[src/rtl/vadd_fp16_pipe.sv]
// Three-stage binary16 adder lane: align (S1), add/subtract (S2), normalize/round/pack (S3).
// Truncating by default; define VADDP_RNE_EN for round-to-nearest-even.
module vadd_fp16_pipe (
   input  logic        Clk,
   input  logic        Rst_n,
   input  logic [15:0] A,
   input  logic [15:0] B,
   output logic [15:0] Sum,
   output logic        Ov
);

   // Leading-zero count of the 14-bit working mantissa; 14 means all-zero.
   function automatic logic [3:0] lzc14(input logic [13:0] v);
      logic [3:0] n;
      n = 4'd14;
      for (int i = 0; i < 14; i++)
         if (v[i]) n = 4'(13 - i);
      return n;
   endfunction

   // ---------------- S1: unpack, order, align ----------------
   logic [4:0]  ea, eb, ex, ey, d;
   logic        a_spec, b_spec, a_ge;
   logic [14:0] mag_a, mag_b, mag_x, mag_y;
   logic [13:0] mx, my, y_sh, y_mask;
   logic        sign_x;

   assign ea     = A[14:10];
   assign eb     = B[14:10];
   assign a_spec = (ea == 5'h1F);
   assign b_spec = (eb == 5'h1F);
   assign mag_a  = (ea == 5'd0) ? 15'd0 : A[14:0];
   assign mag_b  = (eb == 5'd0) ? 15'd0 : B[14:0];
   assign a_ge   = (mag_a >= mag_b);
   assign mag_x  = a_ge ? mag_a : mag_b;
   assign mag_y  = a_ge ? mag_b : mag_a;
   assign sign_x = a_ge ? A[15] : B[15];
   assign ex     = mag_x[14:10];
   assign ey     = mag_y[14:10];
   assign d      = ex - ey;
   assign mx     = (ex == 5'd0) ? 14'd0 : {1'b1, mag_x[9:0], 3'b000};
   assign my     = (ey == 5'd0) ? 14'd0 : {1'b1, mag_y[9:0], 3'b000};
   assign y_mask = (14'h1 << d) - 14'h1;

   // NOTE: every always_comb output gets a default first, so no path can infer a latch.
   always_comb begin
      y_sh = {13'd0, |my};
      if (d < 5'd14)
         y_sh = (my >> d) | {13'd0, |(my & y_mask)};
   end

   logic        s1_spec, s1_spec_sign, s1_sign, s1_sub;
   logic [4:0]  s1_exp;
   logic [13:0] s1_mx, s1_my;

   // NOTE: sequential state uses non-blocking assignments only; every pipeline
   // register (there is no memory here) is cleared by the asynchronous reset.
   always_ff @(posedge Clk or negedge Rst_n) begin
      if (!Rst_n) begin
         s1_spec      <= 1'b0;
         s1_spec_sign <= 1'b0;
         s1_sign      <= 1'b0;
         s1_sub       <= 1'b0;
         s1_exp       <= 5'd0;
         s1_mx        <= 14'd0;
         s1_my        <= 14'd0;
      end else begin
         s1_spec      <= a_spec | b_spec;
         s1_spec_sign <= a_spec ? A[15] : B[15];
         s1_sign      <= sign_x;
         s1_sub       <= A[15] ^ B[15];
         s1_exp       <= ex;
         s1_mx        <= mx;
         s1_my        <= y_sh;
      end
   end

   // ---------------- S2: effective add / subtract ----------------
   logic        s2_spec, s2_spec_sign, s2_sign;
   logic [4:0]  s2_exp;
   logic [14:0] s2_sum;

   always_ff @(posedge Clk or negedge Rst_n) begin
      if (!Rst_n) begin
         s2_spec      <= 1'b0;
         s2_spec_sign <= 1'b0;
         s2_sign      <= 1'b0;
         s2_exp       <= 5'd0;
         s2_sum       <= 15'd0;
      end else begin
         s2_spec      <= s1_spec;
         s2_spec_sign <= s1_spec_sign;
         s2_sign      <= s1_sign;
         s2_exp       <= s1_exp;
         // |X| >= |Y| so the difference never goes negative.
         s2_sum       <= s1_sub ? ({1'b0, s1_mx} - {1'b0, s1_my})
                                : ({1'b0, s1_mx} + {1'b0, s1_my});
      end
   end

   // ---------------- S3: normalize, round, pack ----------------
   logic [3:0]        lz;
   logic [13:0]       norm;
   logic signed [6:0] exp_n, exp_r;
   logic [9:0]        frac;
   logic [15:0]       sum_d;
   logic              ov_d;
   logic              unused_bits;

   assign lz = lzc14(s2_sum[13:0]);

   always_comb begin
      norm  = s2_sum[13:0] << lz;
      exp_n = $signed({2'b00, s2_exp}) - $signed({3'b000, lz});
      if (s2_sum[14]) begin
         norm  = {s2_sum[14:2], s2_sum[1] | s2_sum[0]};
         exp_n = $signed({2'b00, s2_exp}) + 7'sd1;
      end
   end

`ifdef VADDP_RNE_EN
   logic        rnd;
   logic [10:0] frac_c;

   assign rnd         = norm[2] & (norm[3] | norm[1] | norm[0]);
   assign frac_c      = {1'b0, norm[12:3]} + {10'd0, rnd};
   assign frac        = frac_c[9:0];
   // A carry out of the fraction leaves it zero and bumps the exponent.
   assign exp_r       = exp_n + $signed({6'd0, frac_c[10]});
   assign unused_bits = norm[13];
`else
   assign frac        = norm[12:3];
   assign exp_r       = exp_n;
   assign unused_bits = ^{norm[13], norm[2:0]};
`endif

   always_comb begin
      sum_d = {s2_sign, exp_r[4:0], frac};
      ov_d  = 1'b0;
      if (s2_spec) begin
         sum_d = {s2_spec_sign, 15'h7BFF};
         ov_d  = 1'b1;
      end else if (s2_sum == 15'd0 || exp_n <= 7'sd0) begin
         sum_d = 16'h0000;
      end else if (exp_r >= 7'sd31) begin
         sum_d = {s2_sign, 15'h7BFF};
         ov_d  = 1'b1;
      end
   end

   always_ff @(posedge Clk or negedge Rst_n) begin
      if (!Rst_n) begin
         Sum <= 16'h0000;
         Ov  <= 1'b0;
      end else begin
         Sum <= sum_d;
         Ov  <= ov_d;
      end
   end

endmodule

[config.mk]
export PLATFORM = ihp-sg13g2
export DESIGN_NAME = vadd_fp16_pipe
export DESIGN_NICKNAME = d
export VERILOG_FILES = /design/src/rtl/vadd_fp16_pipe.sv
export SDC_FILE = /design/constraint.sdc
export NUM_CORES = 1
export LEC_CHECK = 0
export BUFFER_PORTS_ARGS = -buffer_cell sg13g2_buf_2
export CORE_ASPECT_RATIO = 2
export CORE_UTILIZATION = 45
export DETAILED_ROUTE_END_ITERATION = 8
export PLACE_DENSITY = 0.65
export SLEW_MARGIN = 20
export SYNTH_ARGS = -nofsm -noshare
export SYNTH_HDL_FRONTEND = slang
export SYNTH_SLANG_ARGS = --single-unit
export TNS_END_PERCENT = 1
[constraint.sdc]
create_clock -name Clk -period 2.1 [get_ports Clk]
set_clock_uncertainty 0.1 [all_clocks]
set_input_delay 0.21 -clock Clk [delete_from_list [all_inputs] [get_ports Clk]]
set_output_delay 0.21 -clock Clk [all_outputs]
set_load 0.02 [all_outputs]
Yosys cells after proc, flatten, opt, wreduce, memory -nomap -nowiden
Index checks and enable logic that the tools add are counted.

Output and inout port bits: 17. Flip-flop bits (word level): 77.

Order comparisons: 4. Bitwise operators: 5. Shift-type cells: 3. $add $sub $neg: 6. Eq/ne operators: 2. Reductions and logical operators: 8. Muxes and demuxes: 32.

Operator list (number): 15-bit 2-to-1 mux (6); 4-bit 2-to-1 mux (13); 14-bit 2-to-1 mux (3); 16-bit 2-to-1 mux (2); 14-bit OR reduction (2); 5-bit logical NOT (4); 14-bit by 14-bit adder with 15-bit output (1); 15-bit >= comparator (1); 15-bit logical NOT (1); 14-bit by 14-bit subtractor with 15-bit output (1); 14-bit AND (1); 14-bit by 1-bit bitwise OR with 14-bit output (1); 1-bit by 5-bit left shift with 14-bit output, first input constant (1); 14-bit by 4-bit left shift with 13-bit output (1); 14-bit by 5-bit right shift with 14-bit output (1); 14-bit by 1-bit subtractor with 14-bit output, second input constant (1); 13-bit 2-to-1 mux (1); 5-bit equality test, second input constant (2); 7-bit by 6-bit >= comparator with 1-bit output, second input constant (1); 7-bit by 1-bit less-or-equal comparator with 1-bit output, second input constant (1); 7-bit 2-to-1 mux (1); 5-bit by 1-bit adder with 6-bit output, second input constant (1); 5-bit by 4-bit subtractor with 6-bit output (1); 5-bit by 4-bit < comparator with 1-bit output, second input constant (1); 6 further kinds (11).

Longest topological paths before layout
Gate-level depths: netlist of the first run.

Depth after elaboration: 20. Depth in mapped cells: 17.

Least setup slack after synthesis of the first run
OpenSTA, ideal clock, no wires.

Kind: input -> register. Start point: in A[11]. End point: reg s1_my[0]. Slack: -0.131 ns. Buffers on the path: 4. Setup time: 0.116 ns. Stages: 15. Data arrival time: 2.015 ns. Data required time: 1.884 ns. Cell sequence: buf_8 -> or4_1 -> buf_4 -> o21ai_1 -> a22oi_1 -> a221oi_1 -> a21o_1 -> buf_4 -> nand2_2 -> a221oi_1 -> buf_4 -> mux2_1 -> or4_1 -> o21ai_1 -> or4_1.

Word-level cells in the longest chain between the ends: 11. Elaborated cells between the ends (all ways): 17.

RTL lines: start, declared (RTL line 6) `input logic [15:0] A,`; 5-bit logical NOT (RTL line 32) `assign mag_a = (ea == 5'd0) ? 15'd0 : A[14:0];`; 15-bit 2-to-1 mux * (RTL line 32); 15-bit >= comparator (RTL line 34) `assign a_ge = (mag_a >= mag_b);`; 15-bit 2-to-1 mux, on equally long branches (RTL line 35, 36); 5-bit subtractor (RTL line 40) `assign d = ex - ey;`; 1-bit by 5-bit left shift with 14-bit output (RTL line 43) `assign y_mask = (14'h1 << d) - 14'h1;`; 14-bit by 1-bit subtractor with 14-bit output (RTL line 43); 14-bit AND (RTL line 49) `y_sh = (my >> d) | {13'd0, |(my & y_mask)};`; 14-bit OR reduction (RTL line 49); 14-bit by 1-bit bitwise OR with 14-bit output (RTL line 49); 14-bit 2-to-1 mux * (RTL line 48) `if (d < 5'd14)`; net y_sh[0] (RTL line 25) `logic [13:0] mx, my, y_sh, y_mask;`; end signal, assigned (RTL line 74) `s1_my <= y_sh;`; end, declared (RTL line 54) `logic [13:0] s1_mx, s1_my;`.

The timed path passes the listed nets; every way through them passes the cells marked *.

Worst setup path in the final report of the first run
Start point: in B[13]. End point: reg s1_my[0].

Word-level cells in the longest chain between the ends: 11. Elaborated cells between the ends (all ways): 17.

RTL lines: start, declared (RTL line 7) `input logic [15:0] B,`; 5-bit logical NOT (RTL line 33) `assign mag_b = (eb == 5'd0) ? 15'd0 : B[14:0];`; 15-bit 2-to-1 mux * (RTL line 33); 15-bit >= comparator (RTL line 34); 15-bit 2-to-1 mux, on equally long branches (RTL line 35, 36); 5-bit subtractor (RTL line 40); 1-bit by 5-bit left shift with 14-bit output (RTL line 43); 14-bit by 1-bit subtractor with 14-bit output (RTL line 43); 14-bit AND (RTL line 49); 14-bit OR reduction (RTL line 49); 14-bit by 1-bit bitwise OR with 14-bit output (RTL line 49); 14-bit 2-to-1 mux * (RTL line 48); net y_sh[0] (RTL line 25).

Marks and branches as above.

==> flow_summary.json, run 1 <==
{
  "critPathMaxFanout": 7,
  "htreeDepth": 4,
  "cp_common_cell": "buf_2",
  "ys_seq_area_frac": 0.320,
  "clkTransAtPathRegs_ns": 0.03,
  "cap_violations": 0,
  "dpl_worst_slack_ns": -0.409,
  "first_pass_iters": 5,
  "drc": 0,
  "period_share": 1.02,
  "finalWorstSetupSlack_ns": -0.0494,
  "nWellTaps": 0,
  "slew_violations": 0,
  "slowest_delay_ns": 0.24,
  "fmax_mhz": 465,
  "dieHeight_um": 259,
  "antenna_found_initial": 0,
  "clkSinkCount": 74,
  "rsz0062_at_grt": "yes",
  "tns_ns": -0.142,
  "cts_tree": "built",
  "status": "finished with violations",
  "num_io_pins": 51,
  "hold_class": "input pin to register",
  "crit_buf_inv": 6,
  "drive_above_1_share": 0.139,
  "yosys.area_share.simple": 0.244,
  "synthToLayoutAreaGrowth_pct": 26.5,
  "relSlewSlack": 0.884,
  "routed_via_density": 6.42,
  "synth_fp_nets": 838,
  "synthCells": 804,
  "synthXorXnorAreaFrac": 0.0551,
  "ys_top_cells_by_area": "dfrbpq_1, mux2_1, a21oi_1",
  "fp-row-count": 58,
  "post_drt_wl_per_cell_um": 24.1,
  "yosys_warnings": 1,
  "coreArea_mm2": 0.0245,
  "required_ns": 2.16,
  "setup.worst_path.end_class": "register",
  "portBuffers": 50,
  "synth_mux_area_frac": 0.111,
  "initial_utilization": 0.462,
  "whs_ns": 0.0451,
  "ir_worst_vdd_v": 0.00534,
  "synth_top_area_frac": 0.320,
  "routed-wl-metal3_um": 7140,
  "grtUsageTotal": 0.0928,
  "grt-ovfl-total": 0,
  "place.gp.congestion": 0.555,
  "slowest_stage": "or4_1",
  "yosysTopAreaCell": "dfrbpq_1",
  "synth.distinct_cells": 36,
  "violations": "max-fanout violations, negative setup slack",
  "die_w_um": 147,
  "grt_max_degree": 17,
  "ant_nets": 0,
  "synth_common_cells": "a21oi_1, o21ai_1, dfrbpq_1",
  "period_minus_slack_ns": 2.15,
  "path_delay_family": "simple AND/OR/NAND/NOR gates",
  "clockRootBuffer": "buf_8",
  "p_leak_nw": 729,
  "synth_comb_area_leader": "simple AND/OR/NAND/NOR gates",
  "routed-via-count": 6975,
  "start_kind": "input pin",
  "wl_metal4_um": 3980,
  "tightestPinTransition_ns": 0.291,
  "antennaDiodeCount": 0,
  "hold_viol": 0,
  "wl_metal2_um": 15000,
  "crit_chain": "buf_2 > buf_1 > or4_1 > o21ai_1 > and4_1 > a221oi_1 > buf_2 > buf_2 > nor2_1 > a21oi_1 > a221oi_1 > buf_4 > buf_8 > nand3_1 > nand3_1 > a21oi_1 > or4_1",
  "powerDensity_mw_per_mm2": 511,
  "dp_hpwl_um": 22100,
  "numCtsBuffers": 17,
  "cts_buffer_depth": 2,
  "synth-main-ff-cell": "dfrbpq_1",
  "die-area_mm2": 0.0382,
  "first_iter_violations": 760,
  "synth_compound_area_frac": 0.192,
  "drv_fanout": 1,
  "postRouteWirelength_um": 26200,
  "setup_viol": 6,
  "clock_latency_ns": 0.29,
  "cp_data_arrival_time_ns": 2.21,
  "grt_pass1_vias": 6207,
  "path_class": "input pin to register",
  "syn_area_per_cell_um2": 14.1,
  "nNetsFinal": 1116,
  "grt_pass1_wl_um": 41000,
  "ys_ff_latch": 74,
  "synthesis.area_mm2": 0.0113
}
area by class of cell:
type / instances / area, um2
clock buffers: 17 / 749
clock inverters: 6 / 32.7
fillers: 1356 / 10200
inverters: 38 / 207
multi-input cells: 625 / 6930
flip-flops and latches: 74 / 3630
repair buffers: 326 / 2790
sequential cells by signal, indices dropped and copies added, names as in the netlist:
register	cells
s1_mx	11
s2_sum	15
s1_spec_sign	1
s1_my	14
s1_spec	1
s1_sign	1
s2_sign	1
s2_exp	5
s2_spec_sign	1
s2_spec	1
Ov	1
s1_exp	5
s1_sub	1
Sum	16
per-stage QoR:
step,cell area [um2],utilization,std cells,total power [W]
global route,14300,0.585,1086,0.00772
global placement,13000,0.530,1036,0.00544
floorplan,11300,-,804,0.00464
CTS,14100,0.574,1079,0.00727
detailed placement,13000,0.530,1036,0.00553
finish,14300,0.585,1086,0.00732
kinds of logic after synthesis:
logic type	Yosys count
AO/OA/AOI/OAI	213
XOR/XNOR	43
buffers and inverters	105
flip-flops	74
multiplexers	60
AND/OR/NAND/NOR	309
layout by cell type (no fill, tap or decap), types with 24 or more instances in the layout:
cell and n:
a21oi_1 74, a221oi_1 24, buf_1 223, buf_2 85
dfrbpq_1 71, inv_1 44, mux2_1 49, nand2_1 66
nand2b_1 30, nand3_1 24, nor2_1 62, o21ai_1 77
xnor2_1 33
what timing repair did:
item	4_1_cts	5_1_grt
gates cloned	0	0
endpoints found under the setup margin	21	31
endpoints found under the hold margin	1	0
hold buffers	2	0
pin swaps	24	29
gates resized for setup	21	31
setup buffers	18	7
per-layer routing:
metal | global-route usage | part of all wire
Metal5 | 0 | 0.00065
Metal4 | 0.0220 | 0.15
Metal3 | 0.0856 | 0.27
Metal2 | 0.289 | 0.57
power breakdown:
group	switching (W)	internal, W
Sequential	0.000153	0.00245
Combinational	0.00166	0.00146
Clock	0.000456	0.00115
worst paths after layout:
check	from	to	slack, ns	cells after the start
min in group asynchronous	Rst_n	s2_sum[3]	0.26	2
max	B[13]	s1_my[0]	-0.05	17
min	B[15]	s1_sign	0.05	2
max reg2reg	s2_sum[6]	Sum[4]	-0.01	13
max in group asynchronous	Rst_n	s1_my[9]	1.32	3
min reg2reg	s1_exp[2]	s2_exp[2]	0.09	0
No activity file was read; power rests on OpenSTA's default activity.
==> inputs of run 2 (changes only) <==
ABC_AREA = 1   (was not set)
PLACE_DENSITY = 0.66   (was 0.65)
==> flow_summary.json, run 2 <==
{
  "p_total_w": 0.00715,
  "period_share": 1.13,
  "drc": 0,
  "yosys_warnings": 1,
  "dp.cells": 968,
  "critPathMaxFanout": 7,
  "die_w_um": 136,
  "clkSinkCount": 74,
  "htreeDepth": 4,
  "largest_register": "Sum",
  "p_leak_nw": 570,
  "rsz0062_at_grt": "yes",
  "coreArea_mm2": 0.0202,
  "grt_pass1_vias": 4846,
  "initial_utilization": 0.456,
  "grtUsageTotal": 0.0825,
  "routed-wl-metal3_um": 5010,
  "hold_viol": 0,
  "first_iter_violations": 398,
  "largest_reg_flops": 16,
  "yosysTopAreaCell": "dfrbpq_1",
  "ir_worst_vdd_v": 0.00960,
  "cts_tree": "built",
  "die-area_mm2": 0.0323,
  "hold_class": "input pin to async pin",
  "numCtsBuffers": 17,
  "drive_above_1_share": 0.155,
  "fp-row-count": 53,
  "routed-via-count": 5473,
  "cap_violations": 0,
  "first_pass_iters": 5,
  "wl_metal4_um": 2170,
  "synthToLayoutAreaGrowth_pct": 32.1,
  "dieHeight_um": 237,
  "wl_metal2_um": 11700,
  "top_usage_layer": "Metal2",
  "tightestPinTransition_ns": 0.276,
  "synthesis.area_mm2": 0.00921,
  "layout_commonest_cell": "buf_1",
  "grt_max_degree": 17,
  "fillCellCount": 1154,
  "finalWorstSetupSlack_ns": -0.270,
  "ys_seq_area_frac": 0.394,
  "postRouteWirelength_um": 18900,
  "utilization": 0.602,
  "use_metal3": 0.0771,
  "antennaDiodeCount": 0,
  "ant_nets": 0,
  "slew_violations": 0,
  "synth.most_common_cell": "nand2_1",
  "portBuffers": 50,
  "setup.worst_path.end_class": "register",
  "start_kind": "input pin",
  "metal4_usage": 0.0148,
  "relSlewSlack": 0.890,
  "clock_latency_ns": 0.29,
  "violations": "max-fanout violations, negative setup slack",
  "drv_fanout": 1,
  "synth_common_cells": "nand2_1, o21ai_1, inv_1",
  "fmax_mhz": 422,
  "nWellTaps": 0,
  "reg.largest.list": "Sum: 16 flops, s2_sum: 15 flops, s1_my: 14 flops",
  "synth-main-ff-cell": "dfrbpq_1",
  "slowest_delay_ns": 0.15,
  "grt_pass1_wl_um": 30100,
  "status": "finished with violations",
  "layout_common_cells": "buf_1, nand2_1, inv_1",
  "num_io_pins": 51,
  "path_class": "input pin to register",
  "powerDensity_mw_per_mm2": 588,
  "routed_via_density": 5.50,
  "clockRootBuffer": "buf_8",
  "place.gp.congestion": 0.514,
  "post_drt_wl_per_cell_um": 19.0,
  "synth_fp_nets": 745,
  "ys_top_cells_by_area": "dfrbpq_1, nand2_1, o21ai_1",
  "nNetsFinal": 1025,
  "fin_cells": 995,
  "cts_buffer_depth": 2,
  "dp_hpwl_um": 16100,
  "setup_viol": 33,
  "period_minus_slack_ns": 2.37,
  "synth.distinct_cells": 33,
  "synthCells": 711,
  "syn_area_per_cell_um2": 13.0,
  "antenna_found_initial": 0,
  "synth_top_area_frac": 0.394,
  "ys_ff_latch": 74,
  "required_ns": 2.17,
  "grt-ovfl-total": 0,
  "slowest_stage": "xor2_1",
  "grt_use_metal2": 0.259,
  "cp_common_cell": "nand2_2",
  "clkTransAtPathRegs_ns": 0.03,
  "whs_ns": 0.0582,
  "cp_data_arrival_time_ns": 2.45
}
==> run 2: cell count changes after synthesis, sizes merged, moves of 10 or more <==
| cell | delta |
|---|---|
| a21o | -15 |
| a21oi | -23 |
| a221oi | -22 |
| and2 | -14 |
| buf | -43 |
| inv | +56 |
| mux2 | -48 |
| nand2 | +99 |
| nand2b | -15 |
| o21ai | +11 |
| xnor2 | -10 |
==> run 2: where the power goes <==
part / internal (W) / switching [W]
clock: 0.00115 / 0.000461
sequential: 0.00250 / 0.000135
combinational: 0.00126 / 0.00164
==> run 2: critical path, delay by kind of cell <==
family                    cells  cell delay (ns)
and+or+nand+nor              25             1.55
AOI/OAI and AO/OA             2             0.29
buffers and inverters         3             0.24
xor gates and xnor gates      1             0.15
==> run 2: logic make-up after synthesis <==
kind of cell    after synthesis  synth area share
compound gates              164             0.168
mux                           4           0.00788
buf+inv                     118            0.0847
xor+xnor                     39            0.0615
simple gates                312             0.284
flops                        74             0.394
==> run 2: per-stage QoR <==
step | worst slack, ns | TNS [ns] | area [um2]
2_1_floorplan | -0.259 | -2.38 | 9210
3_3_place_gp | -0.454 | -7.20 | 11200
3_5_place_dp | -0.571 | -10.71 | 11200
4_1_cts | -0.250 | -5.51 | 12100
5_1_grt | -0.523 | -13.99 | 12200
6_report | -0.270 | -5.37 | 12200
==> run 2: cell type report <==
class                   instances  area, um2  share of cell area
clock buffers                  17        749              0.0616
multi-input cells             519       4850               0.399
inverters                      94        537              0.0442
clock inverters                 6       32.7             0.00269
flip-flops and latches         74       3630               0.298
repair buffers                285       2370               0.195
==> run 2: routing by layer <==
layer   vias to the layer above  share of wire
Metal5                        -              0
Metal4                        0           0.11
Metal3                      256           0.27
Metal2                     2291           0.62
Metal1                     2926              -
==> run 2: worst paths after layout <==
| check | start | endpoint | slack [ns] | cells past startpoint |
|---|---|---|---|---|
| max in group asynchronous | Rst_n | s1_exp[4] | 1.23 | 4 |
| hold / removal | Rst_n | Sum[2] | 0.06 | 1 |
| setup reg to reg | s2_sum[0] | Sum[8] | -0.22 | 19 |
| hold reg to reg | s1_exp[0] | s2_exp[0] | 0.09 | 0 |
| setup / recovery | A[11] | s1_my[0] | -0.27 | 31 |
| min in group Clk | A[0] | s1_mx[3] | 0.09 | 4 |
==> run 2: what timing repair did <==
item / CTS / global route
setup buffers: 1 / 0
endpoints found under the setup margin: 33 / 35
endpoints found under the hold margin: 3 / 0
resized for setup: 6 / 10
pin swaps: 2 / 3
hold buffers: 3 / 0
==> inputs of run 3 (changes only) <==
--- a/config.mk
+++ b/config.mk
@@ -9,7 +9,6 @@
 export BUFFER_PORTS_ARGS = -buffer_cell sg13g2_buf_2
 export CORE_ASPECT_RATIO = 2
-export CORE_UTILIZATION = 45
+export CORE_UTILIZATION = 35
 export DETAILED_ROUTE_END_ITERATION = 8
-export PLACE_DENSITY = 0.66
 export SLEW_MARGIN = 20
 export SYNTH_ARGS = -nofsm -noshare
==> constraint.sdc (replaced) <==
create_clock -name Clk -period 2.1 [get_ports Clk]
set_clock_uncertainty 0.1 [all_clocks]
set_input_delay 0.42 -clock Clk [delete_from_list [all_inputs] [get_ports Clk]]
set_output_delay 0.42 -clock Clk [all_outputs]
set_load 0.02 [all_outputs]
==> flow_summary.json, run 3 (same netlist as run 2, synthesis figures left out) <==
{
  "nNetsFinal": 1050,
  "first_pass_iters": 4,
  "fmax_mhz": 388,
  "fillCellCount": 1641,
  "setup_viol": 32,
  "status": "finished with violations",
  "violations": "max-fanout violations, negative setup slack",
  "finalWorstSetupSlack_ns": -0.478,
  "dieHeight_um": 264,
  "fp-row-count": 60,
  "num_io_pins": 51,
  "r2r_slack_ns": -0.25,
  "antennaDiodeCount": 0,
  "cts_tree": "built",
  "whs_ns": 0.0882,
  "powerDensity_mw_per_mm2": 568,
  "clkSinkCount": 74,
  "clkTransAtPathRegs_ns": 0.03,
  "final_cell_area_mm2": 0.0125,
  "rsz0062_at_grt": "yes",
  "antenna_found_initial": 0,
  "grt_pass1_wl_um": 29100,
  "setup.worst_path.end_class": "register",
  "nWellTaps": 0,
  "grt_max_degree": 17,
  "synthToLayoutAreaGrowth_pct": 36.2,
  "start_kind": "input pin",
  "hold_class": "register to register",
  "drv_fanout": 1,
  "post_drt_wl_per_cell_um": 18.1,
  "layout_common_cells": "buf_1, nand2_1, o21ai_1",
  "p_leak_nw": 897,
  "critPathMaxFanout": 8,
  "cp_common_cell": "nand2_2",
  "portBuffers": 50,
  "cp_data_arrival_time_ns": 2.65,
  "startpoint": "A[11]",
  "required_ns": 2.17,
  "routed-via-count": 5396,
  "largest_reg_flops": 16,
  "slowest_delay_ns": 0.20,
  "grt-ovfl-total": 0,
  "cap_violations": 0,
  "slowest_stage": "xor2_1",
  "hold_viol": 0,
  "tns_ns": -9.59,
  "drive_above_1_share": 0.180,
  "htreeDepth": 4,
  "fin_cells": 1020,
  "relSlewSlack": 0.904,
  "cts_buffer_depth": 2,
  "path_class": "input pin to register",
  "r2r-end": "Sum[4]",
  "ctsHoldBuffers": 0,
  "routed_via_density": 5.29,
  "period_minus_slack_ns": 2.58,
  "first_iter_violations": 370,
  "die_w_um": 150,
  "clockRootBuffer": "buf_8",
  "reg.largest.list": "Sum: 16 flops, s2_sum: 15 flops, s1_my: 14 flops",
  "grtUsageTotal": 0.0646,
  "clock_latency_ns": 0.29,
  "layout_commonest_cell": "buf_1",
  "worstRegToRegCells": 25,
  "drc": 0,
  "dp.cells": 978,
  "numCtsBuffers": 17,
  "r2r-start": "s2_sum[0]",
  "dp_hpwl_um": 15500,
  "period_share": 1.23,
  "slew_violations": 0,
  "ir_worst_vdd_v": 0.0168,
  "place.gp.congestion": 0.495,
  "die-area_mm2": 0.0396,
  "postRouteWirelength_um": 18500,
  "tightestPinTransition_ns": 0.242,
  "largest_register": "Sum",
  "critPathCapture": "s1_my[4]",
  "initial_utilization": 0.355,
  "grt_pass1_vias": 4718,
  "ant_nets": 0,
  "coreArea_mm2": 0.0259,
  "placed_cell_area_mm2": 0.0113
}
-- run 3: cell types whose count changed in the layout (fill, tap and decap cells not counted), moves of 3 or more --
cell | previous run | this run
dlygate4sd3_1 | 3 | 0
a21oi_2 | 7 | 10
inv_2 | 8 | 12
nand2_2 | 33 | 43
a21oi_1 | 49 | 46
nand2_1 | 133 | 123
buf_1 | 210 | 233
buf_4 | 3 | 6
nor2_1 | 50 | 44
nor2_2 | 11 | 17
inv_1 | 90 | 87
-- run 3: worst min-delay path by stage --
stage | start | endpoint | slack (ns) | cells past startpoint
2_1_floorplan | s1_exp[0] | s2_exp[0] | 0.08 | 0
3_3_place_gp | s1_exp[0] | s2_exp[0] | 0.09 | 0
3_5_place_dp | s1_spec_sign | s2_spec_sign | 0.08 | 0
4_1_cts | s1_exp[1] | s2_exp[1] | 0.09 | 0
5_1_grt | s1_exp[1] | s2_exp[1] | 0.08 | 0
6_report | s1_exp[0] | s2_exp[0] | 0.09 | 0
-- run 3: area by class of cell --
type	instances	area (um2)	share of cell area
repair buffers	310	2650	0.211
clock buffers	17	749	0.0598
inverters	94	539	0.0430
flip-flops and latches	74	3630	0.289
multi-input cells	519	4940	0.394
clock inverters	6	32.7	0.00260
-- run 3: per-layer routing --
layer,global-route usage,vias up,routed length [um]
Metal4,0.00453,0,1390
Metal3,0.0651,187,5140
Metal5,0,-,0
Metal1,-,2959,-
Metal2,0.203,2250,12000
-- run 3: where the power goes --
| part | internal (W) | switching [W] |
|---|---|---|
| logic | 0.00129 | 0.00159 |
| clock network | 0.00115 | 0.000454 |
| registers | 0.00250 | 0.000135 |
| total | 0.00494 | 0.00218 |
-- run 3: timing repair --
| item | in CTS | in global routing |
|---|---|---|
| cloned | 0 | 0 |
| endpoints found under the setup margin | 32 | 41 |
| pin swaps | 16 | 31 |
| gates resized for setup | 22 | 37 |
| setup buffers | 12 | 8 |
-- run 3: worst max-delay path: cells and delay by family --
family	cells	cell delay [ns]
AO/OA/AOI/OAI	3	0.46
AND/OR/NAND/NOR	19	1.07
XOR/XNOR	1	0.20
buffers and inverters	6	0.49
-- run 3: per-stage QoR --
step	setup slack [ns]	util	power, W
finish	-0.478	0.484	0.00712
global route	-0.642	0.484	0.00756
CTS	-0.431	0.474	0.00704
detailed placement	-0.780	0.435	0.00537
global placement	-0.742	0.435	0.00533
floorplan	-0.469	-	0.00435
